==> config.mk <==
export PLATFORM = ihp-sg13g2
export DESIGN_NAME = uart_tx_ctrl_fsm
export DESIGN_NICKNAME = d
export VERILOG_FILES = /design/src/rtl/uart_tx_ctrl_fsm.sv
export SDC_FILE = /design/constraint.sdc
export NUM_CORES = 1
export LEC_CHECK = 0
export ABC_CLOCK_PERIOD_IN_PS = 1500
export BUFFER_PORTS_ARGS = -buffer_cell sg13g2_buf_4
export CAP_MARGIN = 20
export CORE_MARGIN = 20
export CORE_UTILIZATION = 58
export DETAILED_ROUTE_END_ITERATION = 8
export MAX_ROUTING_LAYER = Metal4
export PLACE_DENSITY = 0.81
export SLEW_MARGIN = 25
export SYNTH_ARGS = -nofsm -noshare
export SYNTH_HDL_FRONTEND = slang
export SYNTH_SLANG_ARGS = --single-unit
==> constraint.sdc <==
create_clock -name CLK_FSM -period 1.5 [get_ports CLK_FSM]
set_input_delay 0.15 -clock CLK_FSM [delete_from_list [all_inputs] [get_ports CLK_FSM]]
set_output_delay 0.15 -clock CLK_FSM [all_outputs]
set_load 0.03 [all_outputs]
==> src/rtl/uart_tx_ctrl_fsm.sv <==
// UART transmit sequencer: frames start/data/parity/stop bits with an internal baud prescaler.
// Optional macro UART_TX_STOP2_EN selects two stop bit periods instead of one.
module uart_tx_ctrl_fsm #(
    parameter int unsigned DATA_SIZE      = 8,
    parameter int unsigned PRESCALE_WIDTH = 8
) (
    input  logic                      CLK_FSM,
    input  logic                      RST_FSM,
    input  logic                      Data_valid_FSM,
    input  logic                      PAR_EN_FSM,
    input  logic [PRESCALE_WIDTH-1:0] PRESCALE_FSM,
    output logic                      ser_load_FSM,
    output logic                      par_load_FSM,
    output logic                      ser_shift_FSM,
    output logic [1:0]                mux_sel_FSM,
    output logic                      busy_FSM
);

    localparam int unsigned BIT_W = $clog2(DATA_SIZE);

    localparam logic [1:0] MUX_START  = 2'b00;
    localparam logic [1:0] MUX_DATA   = 2'b01;
    localparam logic [1:0] MUX_PARITY = 2'b10;
    localparam logic [1:0] MUX_STOP   = 2'b11;

    typedef enum logic [2:0] {
        IDLE   = 3'd0,
        START  = 3'd1,
        DATA   = 3'd2,
        PARITY = 3'd3,
        STOP   = 3'd4
    } state_e;

    state_e                    state_q, state_d;
    logic [PRESCALE_WIDTH-1:0] baud_q, baud_d;
    logic [BIT_W-1:0]          bit_q, bit_d;
    logic                      par_en_q, par_en_d;
    logic [1:0]                mux_q, mux_d;
    logic                      busy_q, busy_d;

    logic [PRESCALE_WIDTH-1:0] prescale_eff;
    logic                      tick;
    logic                      last_bit;
    logic                      stop_done;
    logic                      accept;

    // A prescale of zero behaves like one cycle per bit.
    assign prescale_eff = (PRESCALE_FSM == '0) ? PRESCALE_WIDTH'(1) : PRESCALE_FSM;
    assign tick         = (baud_q == (prescale_eff - PRESCALE_WIDTH'(1)));
    assign last_bit     = (bit_q == BIT_W'(DATA_SIZE - 1));

`ifdef UART_TX_STOP2_EN
    assign stop_done = (bit_q == BIT_W'(1));
`else
    assign stop_done = 1'b1;
`endif

    // New frame accepted from IDLE or on the final STOP tick.
    assign accept = Data_valid_FSM && !RST_FSM &&
                    ((state_q == IDLE) || ((state_q == STOP) && tick && stop_done));

    // State register
    always_ff @(posedge CLK_FSM) begin
        if (RST_FSM) begin
            state_q  <= IDLE;
            baud_q   <= '0;
            bit_q    <= '0;
            par_en_q <= 1'b0;
            mux_q    <= MUX_STOP;
            busy_q   <= 1'b0;
        end else begin
            state_q  <= state_d;
            baud_q   <= baud_d;
            bit_q    <= bit_d;
            par_en_q <= par_en_d;
            mux_q    <= mux_d;
            busy_q   <= busy_d;
        end
    end

    // Next-state and counter logic
    always_comb begin
        state_d  = state_q;
        bit_d    = bit_q;
        par_en_d = par_en_q;
        baud_d   = ((state_q == IDLE) || tick) ? '0 : (baud_q + PRESCALE_WIDTH'(1));

        case (state_q)
            IDLE: begin
                if (accept) begin
                    state_d  = START;
                    par_en_d = PAR_EN_FSM;
                end
            end
            START: begin
                if (tick) begin
                    state_d = DATA;
                    bit_d   = '0;
                end
            end
            DATA: begin
                if (tick) begin
                    if (last_bit) begin
                        state_d = par_en_q ? PARITY : STOP;
                        bit_d   = '0;
                    end else begin
                        bit_d = bit_q + BIT_W'(1);
                    end
                end
            end
            PARITY: begin
                if (tick) begin
                    state_d = STOP;
                    bit_d   = '0;
                end
            end
            STOP: begin
                if (tick) begin
                    if (stop_done) begin
                        bit_d = '0;
                        if (accept) begin
                            state_d  = START;
                            par_en_d = PAR_EN_FSM;
                        end else begin
                            state_d = IDLE;
                        end
                    end else begin
                        bit_d = bit_q + BIT_W'(1);
                    end
                end
            end
            default: begin
                state_d = IDLE;
                bit_d   = '0;
            end
        endcase
    end

    // Output logic: pulses are combinational, mux/busy follow the next state
    always_comb begin
        ser_load_FSM  = accept;
        par_load_FSM  = accept;
        ser_shift_FSM = (state_q == DATA) && tick && !last_bit && !RST_FSM;
        busy_d        = (state_d != IDLE);
        mux_d         = MUX_STOP;
        case (state_d)
            START:   mux_d = MUX_START;
            DATA:    mux_d = MUX_DATA;
            PARITY:  mux_d = MUX_PARITY;
            default: mux_d = MUX_STOP;
        endcase
    end

    assign mux_sel_FSM = mux_q;
    assign busy_FSM    = busy_q;

endmodule

==> metrics.md <==
| Metric | Value |
|---|---|
| Nets@finish | 239 |
| P per Cell Area | 318 nW/um^2 |
| Die Ht | 103 um |
| Sequential fraction of the synthesis area | 38.1% |
| Total number of yosys warnings | 1 |
| FF+latch count, synth | 18 |
| Hold-fix buffers, CTS | 0 |
| Initial antenna violation count | 0 |
| Pins Over Slew Limit | 0 |
| Least-Margin Pin Slew | 0.214 ns |
| DR pass1 iterations | 4 |
| Fin crit share | 99.8% |
| Initial core utilization | 64.9% |
| Syn Inst Count | 162 |
| Crit path cell chain | xor2_1 > mux2_1 > a22oi_1 > a21o_1 > or3_1 > buf_2 > buf_1 > or4_1 > nand4_1 |
| Yosys cell types | 34 |
| Arrival time worst endpoint | 1.56 ns |
| Number of global-route vias before repair | 1279 |
| Diode count | 0 |
| Routed vias | 1354 |
| # IOs | 18 |
| Post-layout util | 84.3% |
| WL/cell | 20.7 um |
| CTS Buf Count | 5 |
| Cell area after synthesis | 2310 um^2 |
| Avg Inst Size Synth | 14.3 um^2 |
| Commonest non-fill, non-tap cell in the layout | buf_1 |
| Placed cells | 213 |
| Overflow after GRT | 0 |
| Slowest-stage cell, CP | or4_1 |
| Reg clk slew, reported paths | 0.05 ns |
| Largest net degree at the start of global routing | 9 |
| H-Tree Depth | 2 |
| Outcome | completed |
| Area leader, netlist | dfrbpq_1 |
| Drt drc | 0 |
| Setup WS pre-CTS | -0.0731 ns |
| Clock Path Buffers | 2 |
| VDD IR max | 2.68 mV |
| F_max | 668 MHz |
| Clock Sink Count | 18 |
| Setup violators final | 0 |
| Metal4 WL | 317 um |
| Required @ worst endpoint | 1.57 ns |
| Max cap viols | 0 |
| RD Place Congestion | 0.556 |
| First-pass GRT wire length | 7.29 mm |
| Min-delay worst type | in -> reg |
| GRT Overall Usage | 8.53% |
| Vias per Instance | 5.96 |
| Crit path max fanout | 4 |
| P&R area growth vs syn | 29.9% |
| Rows | 15 |
| Max-Slew Margin vs Limit | 91.5% |
| DP Wirelength | 3.61 mm |
| Final Hold Fails | 0 |
| Metal2 WL | 2.62 mm |
| Most used DFF post-synth | dfrbpq_1 |
| Worst Setup Start Kind | flop |
| Die ar. | 10600 um^2 |
| Worst Slack Setup Final | 0.00295 ns |
| Metal3 wire len | 1.77 mm |
| Crit path max-delay family | simple AND/OR/NAND/NOR gates |
| Post-DP Area | 2810 um^2 |
| Pleak | 53.6 nW |
| RSZ-0062 raised after global routing | yes |
| Design area | 3000 um^2 |
| WS Path Type | reg -> reg |
| CTS root buffer | buf_2 |
| Setup Total Neg Slack | 0 ns |
| Largest cells by area after synthesis | dfrbpq_1 38%, nor2_1 5.0%, xnor2_1 4.4% |
| Worst Skew | 0.00799 ns |
| Remaining antenna violation count | 0 |
| Max-fanout violation count | 0 |
| WP buf/inv | 2 |
| IO Port Bufs | 17 |
| Max incr delay on CP | 0.22 ns |
| Clock latency at the later pin of the worst-skew pair | 0.19 ns |
| CTS tree | built |
| Core footprint | 3570 um^2 |
| Tapcells | 0 |
| Initial detailed-routing violation count | 133 |
| Synth top area share | 38.1% |
| Fin cells | 227 |
| CP endpoint kind | flop |
| Die Width | 103 um |
| Most frequent cells in the layout | 19 x buf_1, 18 x tiehi, 18 x buf_4 |
| DRT Wirelength | 4.71 mm |
| Final Critical Period | 1.50 ns |
| Fraction of layout cells with a size suffix above 1 | 20.3% |
-- synth_stat cells, types with 3 or more instances --
library cell,instances
a21o_1,5
a21oi_1,8
a22oi_1,5
buf_1,3
dfrbpq_1,18
inv_1,13
mux2_1,3
nand2_1,10
nand2b_1,5
nand3_1,8
nor2_1,16
nor2b_1,8
nor3_1,8
nor4_1,4
o21ai_1,11
or4_1,3
xnor2_1,7
xor2_1,4
-- power breakdown --
group / internal, mW / switching, mW
registers: 0.653 / 0.00605
clock network: 0.0702 / 0.105
logic: 0.0583 / 0.0636
-- registers in the layout, indices dropped and copies added, names as in the netlist --
| name | flops |
|---|---|
| busy_FSM | 1 |
| mux_sel_FSM | 2 |
| bit_q | 3 |
| state_q | 3 |
| par_en_q | 1 |
| baud_q | 8 |
-- layer usage --
| metal | GRT usage, % | part of all wire [%] |
|---|---|---|
| Metal2 | 17.0 | 56 |
| Metal3 | 8.51 | 38 |
| Metal4 | 0.136 | 6.7 |
| Metal5 | - | 0 |
-- path summary, 6_finish.rpt --
| path | slack (ns) | depth (start not counted) | to | from |
|---|---|---|---|---|
| setup / recovery | 0.003 | 9 | busy_FSM | baud_q[4] |
| hold / removal | 0.12 | 2 | bit_q[0] | RST_FSM |
| setup reg to reg | 0.003 | 9 | busy_FSM | baud_q[4] |
| hold reg to reg | 0.34 | 2 | bit_q[2] | bit_q[2] |
-- timing repair --
action                     4_1_cts  5_1_grt
pin swaps                        4        7
cloned                           0        0
setup buffers                    3        5
setup endpoints to repair        3       20
resized for setup                6        5
-- area by class of cell --
type	count	area, um^2
clock buffer	5	45.4
clock inverter	2	10.9
fill	144	561
inverter	13	70.8
multi-input combinational	126	1340
sequential	18	887
tie	18	131
timing repair buffer	45	515
-- cell families after synthesis --
group	Yosys count	synth area share [%]
and+or+nand+nor	79	32.6
AOI/OAI and AO/OA	33	15.1
DFF	18	38.1
buffers and inverters	17	4.63
xor gates and xnor gates	11	6.90
muxes	3	2.35
other	1	0.314
-- per-stage QoR --
stage,power (mW),hold WS (ns)
floorplan,0.727,0.206
CTS,0.949,0.110
detailed placement,0.778,0.318
global placement,0.774,0.319
finish,0.956,0.116
global route,0.985,0.102
(Power assumes the default switching activity.)
